[src/rtl/dht11_sampler.sv]
// Periodic start sequencer for a DHT11 controller: issues start pulses, waits for
// done with a timeout, latches valid readings as 2-digit BCD and counts failures.
module dht11_sampler #(
  parameter int CLK_HZ     = 100_000_000,
  parameter int PERIOD_MS  = 2000,
  parameter int TIMEOUT_MS = 50
) (
  input  logic       clk,
  input  logic       rst,
  input  logic       enable,
  input  logic       dht11_done,
  input  logic       dht11_valid,
  input  logic [7:0] rhdata,
  input  logic [7:0] t_data,
  output logic       start,
  output logic [7:0] rh_bcd,
  output logic [7:0] t_bcd,
  output logic       data_ok,
  output logic [7:0] err_cnt,
  output logic       busy
);

  localparam int TICK_CYC = CLK_HZ / 1000;
  localparam int PW       = (TICK_CYC > 1) ? $clog2(TICK_CYC) : 1;
  localparam int IW       = $clog2(PERIOD_MS + 1);
  localparam int TW       = $clog2(TIMEOUT_MS + 1);

  localparam logic [PW-1:0] PRESC_LAST = PW'(TICK_CYC - 1);
  localparam logic [IW-1:0] PERIOD_LD  = IW'(PERIOD_MS);
  localparam logic [TW-1:0] TIMEOUT_LD = TW'(TIMEOUT_MS);

  localparam logic [1:0] S_IDLE  = 2'd0;
  localparam logic [1:0] S_WAIT  = 2'd1;
  localparam logic [1:0] S_START = 2'd2;
  localparam logic [1:0] S_BUSY  = 2'd3;

  logic [1:0]    state_q, state_d;
  logic [PW-1:0] presc_q, presc_d;
  logic [IW-1:0] int_cnt_q, int_cnt_d, int_dec;
  logic [TW-1:0] to_cnt_q, to_cnt_d, to_dec;
  logic          start_q, start_d;
  logic          busy_q, busy_d;
  logic          data_ok_q, data_ok_d;
  logic [7:0]    rh_bcd_q, rh_bcd_d;
  logic [7:0]    t_bcd_q, t_bcd_d;
  logic [7:0]    err_cnt_q, err_cnt_d;
  logic          tick;

  function automatic logic [7:0] to_bcd(input logic [7:0] v);
    if (v > 8'd99) begin
      return 8'h99;
    end
    return ((v / 8'd10) << 4) | (v % 8'd10);
  endfunction

  always_comb begin
    tick    = (presc_q == PRESC_LAST);
    int_dec = (tick && int_cnt_q != '0) ? int_cnt_q - IW'(1) : int_cnt_q;
    to_dec  = (tick && to_cnt_q != '0) ? to_cnt_q - TW'(1) : to_cnt_q;

    state_d   = state_q;
    int_cnt_d = int_cnt_q;
    to_cnt_d  = to_cnt_q;
    rh_bcd_d  = rh_bcd_q;
    t_bcd_d   = t_bcd_q;
    data_ok_d = data_ok_q;
    err_cnt_d = err_cnt_q;

    case (state_q)
      S_IDLE: begin
        int_cnt_d = PERIOD_LD;
        if (enable) begin
          state_d = S_WAIT;
        end
      end
      S_WAIT: begin
        int_cnt_d = int_dec;
        if (!enable) begin
          state_d = S_IDLE;
        end else if (int_dec == '0) begin
          state_d = S_START;
        end
      end
      S_START: begin
        // The START cycle is the first cycle of the new interval, so a tick here counts.
        int_cnt_d = PERIOD_LD - IW'(tick);
        to_cnt_d  = TIMEOUT_LD - TW'(tick);
        state_d   = S_BUSY;
      end
      default: begin
        int_cnt_d = int_dec;
        to_cnt_d  = to_dec;
        if (dht11_done) begin
          state_d = enable ? S_WAIT : S_IDLE;
          if (dht11_valid) begin
            rh_bcd_d  = to_bcd(rhdata);
            t_bcd_d   = to_bcd(t_data);
            data_ok_d = 1'b1;
          end else begin
            data_ok_d = 1'b0;
            err_cnt_d = (err_cnt_q == 8'hFF) ? err_cnt_q : err_cnt_q + 8'd1;
          end
        end else if (to_dec == '0) begin
          state_d   = enable ? S_WAIT : S_IDLE;
          data_ok_d = 1'b0;
          err_cnt_d = (err_cnt_q == 8'hFF) ? err_cnt_q : err_cnt_q + 8'd1;
        end
      end
    endcase

    if ((state_d == S_WAIT && state_q != S_WAIT) || state_d == S_START) begin
      presc_d = '0;
    end else if (tick) begin
      presc_d = '0;
    end else begin
      presc_d = presc_q + PW'(1);
    end

    start_d = (state_d == S_START);
    busy_d  = (state_d == S_START) || (state_d == S_BUSY);
  end

  always_ff @(posedge clk) begin
    if (!rst) begin
      state_q   <= S_IDLE;
      presc_q   <= '0;
      int_cnt_q <= '0;
      to_cnt_q  <= '0;
      start_q   <= 1'b0;
      busy_q    <= 1'b0;
      data_ok_q <= 1'b0;
      rh_bcd_q  <= 8'h00;
      t_bcd_q   <= 8'h00;
      err_cnt_q <= 8'h00;
    end else begin
      state_q   <= state_d;
      presc_q   <= presc_d;
      int_cnt_q <= int_cnt_d;
      to_cnt_q  <= to_cnt_d;
      start_q   <= start_d;
      busy_q    <= busy_d;
      data_ok_q <= data_ok_d;
      rh_bcd_q  <= rh_bcd_d;
      t_bcd_q   <= t_bcd_d;
      err_cnt_q <= err_cnt_d;
    end
  end

  assign start   = start_q;
  assign busy    = busy_q;
  assign data_ok = data_ok_q;
  assign rh_bcd  = rh_bcd_q;
  assign t_bcd   = t_bcd_q;
  assign err_cnt = err_cnt_q;

endmodule

[config.mk]
export PLATFORM = ihp-sg13g2
export DESIGN_NAME = dht11_sampler
export DESIGN_NICKNAME = d
export VERILOG_FILES = /design/src/rtl/dht11_sampler.sv
export SDC_FILE = /design/constraint.sdc
export NUM_CORES = 1
export LEC_CHECK = 0
export BUFFER_PORTS_ARGS = -buffer_cell sg13g2_buf_2
export CAP_MARGIN = 20
export CORE_ASPECT_RATIO = 1.75
export CORE_MARGIN = 22
export CORE_UTILIZATION = 50
export CTS_CLUSTER_DIAMETER = 100
export DETAILED_ROUTE_END_ITERATION = 8
export PLACE_DENSITY_LB_ADDON = 0.1
export SETUP_SLACK_MARGIN = 0.3
export SKIP_LAST_GASP = 1
export SLEW_MARGIN = 20
export SYNTH_ARGS = -nofsm -noshare
export SYNTH_HDL_FRONTEND = slang
export SYNTH_SLANG_ARGS = --single-unit
[constraint.sdc]
create_clock -name clk -period 2.3 [get_ports clk]
set_clock_uncertainty 0.15 [all_clocks]
set_input_delay 0.115 -clock clk [delete_from_list [all_inputs] [get_ports clk]]
set_output_delay 0.115 -clock clk [all_outputs]
set_load 0.005 [all_outputs]
==> out/metrics.csv, run 1 <==
metric,value,unit
status,"complete, but fails checks",
violations,fanout limit,
gr-usage-all-layers,7.46,%
antenna_found_initial,0,
drv_cap,0,
relSlewSlack,81.5,%
well_tap_count,0,
final_cells,670,
synth-seq-cells,62,
fin_crit_sh,81.0,%
ys.warnings.count,1,
clock_latency,0.29,ns
worst-path-max-fanout,8,
postSynthAreaPerCell,14.4,um2
cts_root_buf,buf_8,
place_congestion,0.532,
diodes,0,
fin_tns_setup,0,ns
path_clk_slew,0.03,ns
grt-ovfl-total,0,
fp.dieH,207,um
die_x,137,um
dieArea,0.0285,mm2
start_kind,flop,
synth_area_leader_cell,dfrbpq_1,
cts_tree,built,
grt_max_degree,17,
critical_path.max_stage_delay,0.24,ns
hold_path_class,in -> reg,
row_count,43,
ys_types,40,
yosysMostFrequentCell,dfrbpq_1,
nets,691,
avgViaCountPerCell,5.91,
cp_cell_sequence,"and4_2, nand4_1, buf_1, o21ai_1, nand2_1, a221oi_1, nand3b_1, buf_2, nor2_1",
rsz0062_at_grt,false,
dr_total_vias,3959,
peakVddDrop,13.0,mV
period_minus_slack,1.86,ns
postSynthCellCount,530,
layout-drive-gt1-share,14.0,%
wl_per_cell,22.3,um
synth_top_flop_cell,dfrbpq_1,
endpoint_kind,flop,
drc_errors,0,
grt_pass1_vias,3831,
cellPowerDensity,333,mW/mm2
dpl.cell_count,637,
synth_commonest_cells,"dfrbpq_1 (62), nor2_1 (58), o21ai_1 (47), nand2_1 (38), nor3_1 (34)",
io_pins,48,
synth_area_leaders,"dfrbpq_1 (40%), o21ai_1 (5.6%), nor2_1 (5.5%)",
coreArea,0.0151,mm2
first_pass_iters,4,
slew_violations,0,
hpwl,11900,um
synth_area,0.00763,mm2
cp.required,2.32,ns
tightest_slew,0.463,ns
drt_iter0_drc,207,
ant_nets,0,
power_leakage,0.407,uW
grt_pass1_wl,24000,um
hold_violations,0,
setup_viol,0,
clock_tree.buffer_depth,2,
yosysTopAreaCellShare,39.8,%
drv_fanout,1,
cp_data_arrival_time,1.89,ns
clock_sinks,62,
htreeDepth,4,
max_freq,536,MHz
port_buffers,47,
critPathKind,reg -> reg,
syn_to_final_growth,22.8,%
worst-path-buf-inv,2,
crit_slowest_cell,and4_2,
initial_core_util,50.4,%
path_delay_family,simple AND/OR/NAND/NOR gates,
numCtsBuffers,17,
drt_wl_total,14900,um
yosysSeqAreaShare,39.8,%
[per-stage QoR]
stage	area, um2	power (uW)	setup slack [ns]	hold slack [ns]	util, %
floorplan	8070	1650	0.700	0.0645	-
global placement	8400	1690	0.441	0.136	55.5
detailed placement	8400	1690	0.350	0.137	55.5
CTS	9340	3140	0.331	0.0673	61.7
global route	9370	3220	0.281	0.102	61.9
finish	9370	3120	0.436	0.0730	61.9
[metal layers]
| metal | up-vias | routed length, um | global-route usage, % |
|---|---|---|---|
| Metal5 | - | 0 | 0 |
| Metal3 | 135 | 5340 | 9.21 |
| Metal1 | 2102 | - | - |
| Metal2 | 1722 | 8830 | 22.4 |
| Metal4 | 0 | 780 | 0.202 |
[timing repair]
action                                  4_1_cts  5_1_grt
resized for setup                             0        1
endpoints found under the hold margin        18        0
setup buffers                                 0        3
endpoints found under the setup margin        0        9
hold buffers                                 11        0
[path summary, 6_finish.rpt]
path                            slack, ns           from  depth (start not counted)            end
worst max register to register       0.44     presc_q[0]                          9     presc_q[1]
worst min register to register       0.15  int_cnt_q[10]                          2  int_cnt_q[10]
worst max-delay path                 0.44     presc_q[0]                          9     presc_q[1]
worst min-delay path                 0.07    dht11_valid                          6     err_cnt[7]
[area by class of cell]
class,count,area (um2)
Inverter,23,129
Timing Repair Buffer,95,876
Tie cell,62,450
Clock inverter,2,10.9
Fill cell,833,5770
Sequential cell,62,3040
Multi-Input combinational cell,409,4120
Clock buffer,17,749
[flip-flops by register name, summed over array words and instances (netlist names)]
| register | count |
|---|---|
| presc_q | 17 |
| int_cnt_q | 11 |
| err_cnt | 8 |
| rh_bcd | 8 |
| t_bcd | 8 |
| to_cnt_q | 6 |
| state_q | 2 |
| data_ok | 1 |
| start | 1 |
[where the power goes]
part           total, uW  switching [uW]  internal, uW
Clock               1430             386          1040
Sequential          1480            8.77          1470
Combinational        213             128          85.2
[kinds of logic after synthesis]
logic type / after synthesis / share of synthesized area (%)
compound gates: 108 / 14.4
xor+xnor: 33 / 6.28
buf+inv: 58 / 6.14
flops: 62 / 39.8
mux: 4 / 0.952
other cells: 1 / 0.0952
simple gates: 264 / 32.3
[worst min-delay path, delay by kind of cell]
family,cells,cell delay [ns]
and+or+nand+nor,5,0.30
buffers and inverters,1,0.07
[layout by cell type, fill, tap and decap left out, types with 17 or more instances in the layout]
| cell | count |
|---|---|
| a21oi_1 | 29 |
| buf_1 | 36 |
| buf_2 | 48 |
| dfrbpq_1 | 62 |
| inv_1 | 23 |
| nand2_1 | 38 |
| nand3_1 | 17 |
| nor2_1 | 58 |
| nor2b_1 | 22 |
| nor3_1 | 34 |
| o21ai_1 | 47 |
| tiehi | 62 |
| xnor2_1 | 20 |
(Power assumes the default switching activity.)
==> run 2, diff against run 1 <==
==> constraint.sdc (replaced) <==
create_clock -name clk -period 1.65 [get_ports clk]
set_clock_uncertainty 0.15 [all_clocks]
set_input_delay 0.0825 -clock clk [delete_from_list [all_inputs] [get_ports clk]]
set_output_delay 0.0825 -clock clk [all_outputs]
set_load 0.005 [all_outputs]
==> out/metrics.csv, run 2 (synthesized netlist as in run 1, its figures left out) <==
metric,value,unit,change
status,"complete, but fails checks",,unchanged
violations,fanout limit,,unchanged
drt_iter0_drc,309,,was 207
clock_tree.buffer_depth,2,,unchanged
setup_viol,0,,unchanged
fin_crit_sh,98.4,%,was 81.0%
pwr-share-seq,46.1,%,was 47.5%
io_pins,48,,unchanged
cp_data_arrival_time,1.65,ns,was 1.89 ns
reg_top3,"presc_q: 17 flops, int_cnt_q: 11 flops",,unchanged
p_sw,757,uW,was 522 uW
endpoint_kind,flop,,unchanged
nFillCells,776,,was 833
rsz0062_at_grt,true,,was false
worst-path-buf-inv,4,,was 2
cellPowerDensity,442,mW/mm2,was 333 mW/mm2
diodes,0,,unchanged
syn_to_final_growth,32.9,%,was 22.8%
dpl.cell_count,666,,was 637
drt_wl_total,16000,um,was 14900 um
cp.required,1.67,ns,was 2.32 ns
tightest_slew,0.270,ns,was 0.463 ns
power.share.combinational,7.1,%,was 6.8%
largest-register,presc_q,,unchanged
gr-usage-all-layers,7.73,%,was 7.46%
cts_tree,built,,unchanged
hpwl,12400,um,was 11900 um
nets,751,,was 691
power_leakage,0.371,uW,was 0.407 uW
well_tap_count,0,,unchanged
ff2ff_path_depth,11,,was 9
numCtsBuffers,17,,unchanged
clock_latency,0.29,ns,about the same
antenna_found_initial,0,,unchanged
ant_nets,0,,unchanged
p_int,3720,uW,was 2600 uW
whs,0.0159,ns,was 0.0730 ns
cts_root_buf,buf_8,,unchanged
power_switching_share,16.9,%,was 16.7%
critPathKind,reg -> reg,,unchanged
row_count,43,,unchanged
dr_total_vias,4269,,was 3959
min_path_cells,4,,was 6
drv_fanout,1,,unchanged
start_kind,flop,,unchanged
grt_pass1_vias,4085,,was 3831
clkPwrFrac,46.8,%,was 45.7%
pre_cts_slack,0.00535,ns,was 0.350 ns
drc_errors,0,,unchanged
critical_path.max_stage_delay,0.21,ns,was 0.24 ns
wl_per_cell,21.5,um,was 22.3 um
mostFrequentLayoutCell,buf_1,,
period_minus_slack,1.62,ns,was 1.86 ns
peakVddDrop,4.71,mV,was 13.0 mV
path_clk_slew,0.03,ns,about the same
grt-ovfl-total,0,,unchanged
layout_common_cells,"buf_1 (97), tiehi (62), dfrbpq_1 (57), buf_2 (57), nor2_1 (51)",,"was dfrbpq_1 (62), tiehi (62), nor2_1 (58), buf_2 (48), o21ai_1 (47)"
worst_slack,0.0260,ns,was 0.436 ns
hold_violations,0,,unchanged
clock_sinks,62,,unchanged
avgViaCountPerCell,5.75,,was 5.91
first_pass_iters,5,,was 4
layout-drive-gt1-share,19.4,%,was 14.0%
place_congestion,0.525,,was 0.532
dieArea,0.0285,mm2,unchanged
hold_path_class,in -> reg,,unchanged
cp_cell_sequence,"and2_2, nand4_1, buf_1, o21ai_1, buf_1, a21oi_2, buf_8, buf_1, nor3_2, xnor2_1, nor2_1",,"was and4_2, nand4_1, buf_1, o21ai_1, nand2_1, a221oi_1, nand3b_1, buf_2, nor2_1"
grt_max_degree,17,,unchanged
coreArea,0.0151,mm2,unchanged
final_cells,743,,was 670
route.metal3.wl,5430,um,was 5340 um
drv_cap,0,,unchanged
wl_metal2,9640,um,was 8830 um
crit_cells,11,,was 9
grt_pass1_wl,24900,um,was 24000 um
slew_violations,0,,unchanged
fp.dieH,207,um,unchanged
crit_slowest_cell,dfrbpq_1,,was and4_2
relSlewSlack,89.2,%,was 81.5%
worst-path-max-fanout,8,,unchanged
crit_top_cell,buf_1,,
max_freq,616,MHz,was 536 MHz
htreeDepth,4,,unchanged
path_delay_family,simple AND/OR/NAND/NOR gates,,unchanged
wl_metal4,899,um,was 780 um
largest_reg_flops,17,,unchanged
fin_tns_setup,0,ns,unchanged
initial_core_util,50.4,%,unchanged
port_buffers,47,,unchanged
die_x,137,um,unchanged
-- run 2: layer usage --
metal | vias up | share of wire (%) | global-route usage, %
Metal1 | 2250 | - | -
Metal2 | 1856 | 60 | 23.6
Metal3 | 163 | 34 | 9.26
Metal4 | 0 | 5.6 | 0.219
Metal5 | - | 0 | 0
-- run 2: final timing paths --
path                             startpoint     endpoint  slack (ns)
worst max-delay path             presc_q[9]   err_cnt[5]        0.03
worst min-delay path              rhdata[5]    rh_bcd[7]        0.02
worst max register to register   presc_q[9]   err_cnt[5]        0.03
worst min register to register  to_cnt_q[3]  to_cnt_q[3]        0.15
-- run 2: worst register-to-register path, stage by stage (launching register included) --
cell,delay [ns]
dfrbpq_1,0.21
and2_2,0.14
nand4_1,0.17
buf_1,0.11
o21ai_1,0.11
buf_1,0.11
a21oi_2,0.07
buf_8,0.09
buf_1,0.08
nor3_2,0.10
xnor2_1,0.12
nor2_1,0.05
-- run 2: power by group through the flow --
stage,clock (uW),combinational [uW],sequential [uW]
after floorplan,0,217,2080
after global placement,0,285,2080
after detailed placement,0,290,2080
after CTS,2130,309,2060
after global routing,2190,353,2070
final,2100,319,2060
-- run 2: area by class of cell --
type	instances	area, um2	share of cell area [%]
clock inverter	2	10.9	0.107
multi-input combinational	409	4280	42.2
sequential	62	3050	30.1
inverter	23	131	1.29
tie	62	450	4.44
clock buffer	30	844	8.33
timing repair buffer	155	1370	13.5
-- run 2: stage by stage --
| stage | util, % | total power (uW) | area (um2) |
|---|---|---|---|
| 5_1_grt | 67.0 | 4610 | 10100 |
| 3_5_place_dp | 57.3 | 2370 | 8670 |
| 2_1_floorplan | - | 2300 | 8130 |
| 4_1_cts | 65.9 | 4500 | 9980 |
| 6_report | 67.0 | 4480 | 10100 |
| 3_3_place_gp | 57.3 | 2370 | 8670 |
-- run 2: what timing repair did --
action,4_1_cts,5_1_grt
resized for setup,19,19
setup endpoints to repair,53,54
setup buffers,26,11
endpoints found under the hold margin,22,0
hold buffers,8,0
pin swaps,25,22
==> run 3, diff against run 2 <==
--- a/config.mk
+++ b/config.mk
@@ -5,7 +5,7 @@
 export SDC_FILE = /design/constraint.sdc
 export NUM_CORES = 1
 export LEC_CHECK = 0
-export BUFFER_PORTS_ARGS = -buffer_cell sg13g2_buf_2
+export BUFFER_PORTS_ARGS = -buffer_cell sg13g2_buf_4
 export CAP_MARGIN = 20
 export CORE_ASPECT_RATIO = 1.75
 export CORE_MARGIN = 22
==> out/metrics.csv, run 3 (synthesized netlist as in run 1, its figures left out) <==
metric,value,unit,change
clock_tree.buffer_depth,2,,unchanged
whs,-0.170,ns,was 0.0159 ns
reg_top3,"presc_q: 17 flops, int_cnt_q: 11 flops",,unchanged
min_path_cells,3,,was 4
relSlewSlack,87.8,%,was 89.2%
die_x,137,um,unchanged
status,"complete, but fails checks",,unchanged
cp.required,1.67,ns,about the same
start_kind,flop,,unchanged
route.metal3.wl,5360,um,was 5430 um
drc_errors,0,,unchanged
drt_wl_total,15900,um,was 16000 um
drv_cap,0,,unchanged
final_cells,732,,was 743
period_minus_slack,1.60,ns,was 1.62 ns
power_leakage,0.364,uW,was 0.371 uW
diodes,0,,unchanged
well_tap_count,0,,unchanged
hpwl,12300,um,was 12400 um
dpl.cell_count,666,,unchanged
setup_viol,0,,unchanged
largest_reg_flops,17,,unchanged
grtUsagemetal3,9.04,%,was 9.26%
r2r_start,presc_q[3],,was presc_q[9]
slew_violations,0,,unchanged
fp.dieH,207,um,unchanged
wl_per_cell,21.7,um,was 21.5 um
syn_to_final_growth,35.6,%,was 32.9%
grt_pass1_vias,3958,,was 4085
layout-drive-gt1-share,19.1,%,was 19.4%
tightest_slew,0.307,ns,was 0.270 ns
numCtsBuffers,17,,unchanged
regToRegSetupSlack,0.05,ns,was 0.03 ns
rsz0062_at_grt,true,,unchanged
port_buffers,47,,unchanged
nets,740,,was 751
gr-usage-all-layers,7.77,%,was 7.73%
htreeDepth,4,,unchanged
row_count,43,,unchanged
first_pass_iters,4,,was 5
antenna_found_initial,0,,unchanged
top_usage_layer,Metal2,,unchanged
cellPowerDensity,435,mW/mm2,was 442 mW/mm2
fin_crit_sh,96.7,%,was 98.4%
postCtsHoldBufs,12,,was 8
worst-path-max-fanout,4,,was 8
place_area,0.00895,mm2,was 0.00867 mm2
hold_end,rh_bcd[4],,was rh_bcd[7]
mostFrequentLayoutCell,buf_1,,unchanged
endpoint_kind,flop,,unchanged
cts_tree,built,,unchanged
cp_data_arrival_time,1.62,ns,was 1.65 ns
dieArea,0.0285,mm2,unchanged
grt-ovfl-total,0,,unchanged
pre_cts_slack,-0.0160,ns,was 0.00535 ns
ff2ff_path_depth,9,,was 11
max_freq,627,MHz,was 616 MHz
coreArea,0.0151,mm2,unchanged
place_congestion,0.522,,was 0.525
grt_max_degree,17,,unchanged
regToRegEndpoint,err_cnt[4],,was err_cnt[5]
gr-usage-metal4,0.422,%,was 0.219%
drt_iter0_drc,202,,was 309
critPathKind,reg -> reg,,unchanged
layout_common_cells,"buf_1 (78), tiehi (62), dfrbpq_1 (58), nor2_1 (53), buf_4 (50)",,"was buf_1 (97), tiehi (62), dfrbpq_1 (57), buf_2 (57), nor2_1 (51)"
min-delay-start,rst,,was rhdata[5]
largest-register,presc_q,,unchanged
wl_metal2,9700,um,was 9640 um
avgViaCountPerCell,5.76,,was 5.75
path_clk_slew,0.03,ns,about the same
fin_tns_setup,0,ns,unchanged
final_area,0.0103,mm2,was 0.0101 mm2
crit_start,presc_q[3],,was presc_q[9]
hold_violations,11,,was 0
hold_path_class,in -> reg,,unchanged
ant_nets,0,,unchanged
clock_sinks,62,,unchanged
drv_fanout,1,,unchanged
initial_core_util,50.4,%,unchanged
violations,"hold timing, fanout limit",,was fanout limit
use_metal2,23.9,%,was 23.6%
peakVddDrop,3.40,mV,was 4.71 mV
worst_slack,0.0550,ns,was 0.0260 ns
io_pins,48,,unchanged
clock_latency,0.29,ns,about the same
cts_root_buf,buf_8,,unchanged
dr_total_vias,4218,,was 4269
wl_metal4,813,um,was 899 um
grt_pass1_wl,25200,um,was 24900 um
## run 3: cell types whose count changed in the layout (fill, tap and decap cells not counted), moves of 3 or more
cell	previous run	this run
a21oi_1	26	29
a21oi_2	5	2
buf_1	97	78
buf_2	57	12
buf_4	3	50
dlygate4sd3_1	8	12
## run 3: final cells by class
type	count	area (um2)
clock buffers	30	844
clock inverters	2	10.9
fillers	778	4790
inverters	23	131
multi-input cells	409	4240
flip-flops and latches	62	3040
tie cells	62	450
repair buffers	144	1620
## run 3: what timing repair did
action	in CTS	in global routing
endpoints found under the hold margin	27	8
setup buffers	14	8
endpoints found under the setup margin	47	53
pin swaps	16	16
cloned	0	0
resized for setup	22	10
## run 3: report_power, final
part / internal [uW] / switching, uW / total (uW)
registers: 2050 / 9.65 / 2060
clock network: 1540 / 560 / 2100
logic: 145 / 192 / 336
## run 3: metrics by stage
stage | hold WS, ns | power (uW) | util, %
detailed placement | 0.106 | 2390 | 59.1
global route | -0.182 | 4630 | 68.3
floorplan | 0.0320 | 2300 | -
finish | -0.170 | 4500 | 68.3
global placement | 0.102 | 2380 | 59.1
CTS | -0.182 | 4520 | 67.5
## run 3: worst max path at each step
stage                  end
3_5_place_dp    presc_q[2]
3_3_place_gp    presc_q[4]
5_1_grt        to_cnt_q[0]
2_1_floorplan  presc_q[14]
4_1_cts         presc_q[3]
6_report        err_cnt[4]
## run 3: worst max-delay path, stage by stage (launching register included)
cell	delay, ns
dfrbpq_2	0.18
and4_2	0.20
nand4_1	0.16
o21ai_1	0.16
buf_1	0.11
a21oi_2	0.12
buf_8	0.11
nor2_2	0.09
a21oi_1	0.11
nand2b_1	0.09
## run 3: per-layer routing
layer | share of wire (%) | vias up
Metal4 | 5.1 | 0
Metal5 | 0 | -
Metal2 | 61 | 1842
Metal1 | - | 2230
Metal3 | 34 | 146
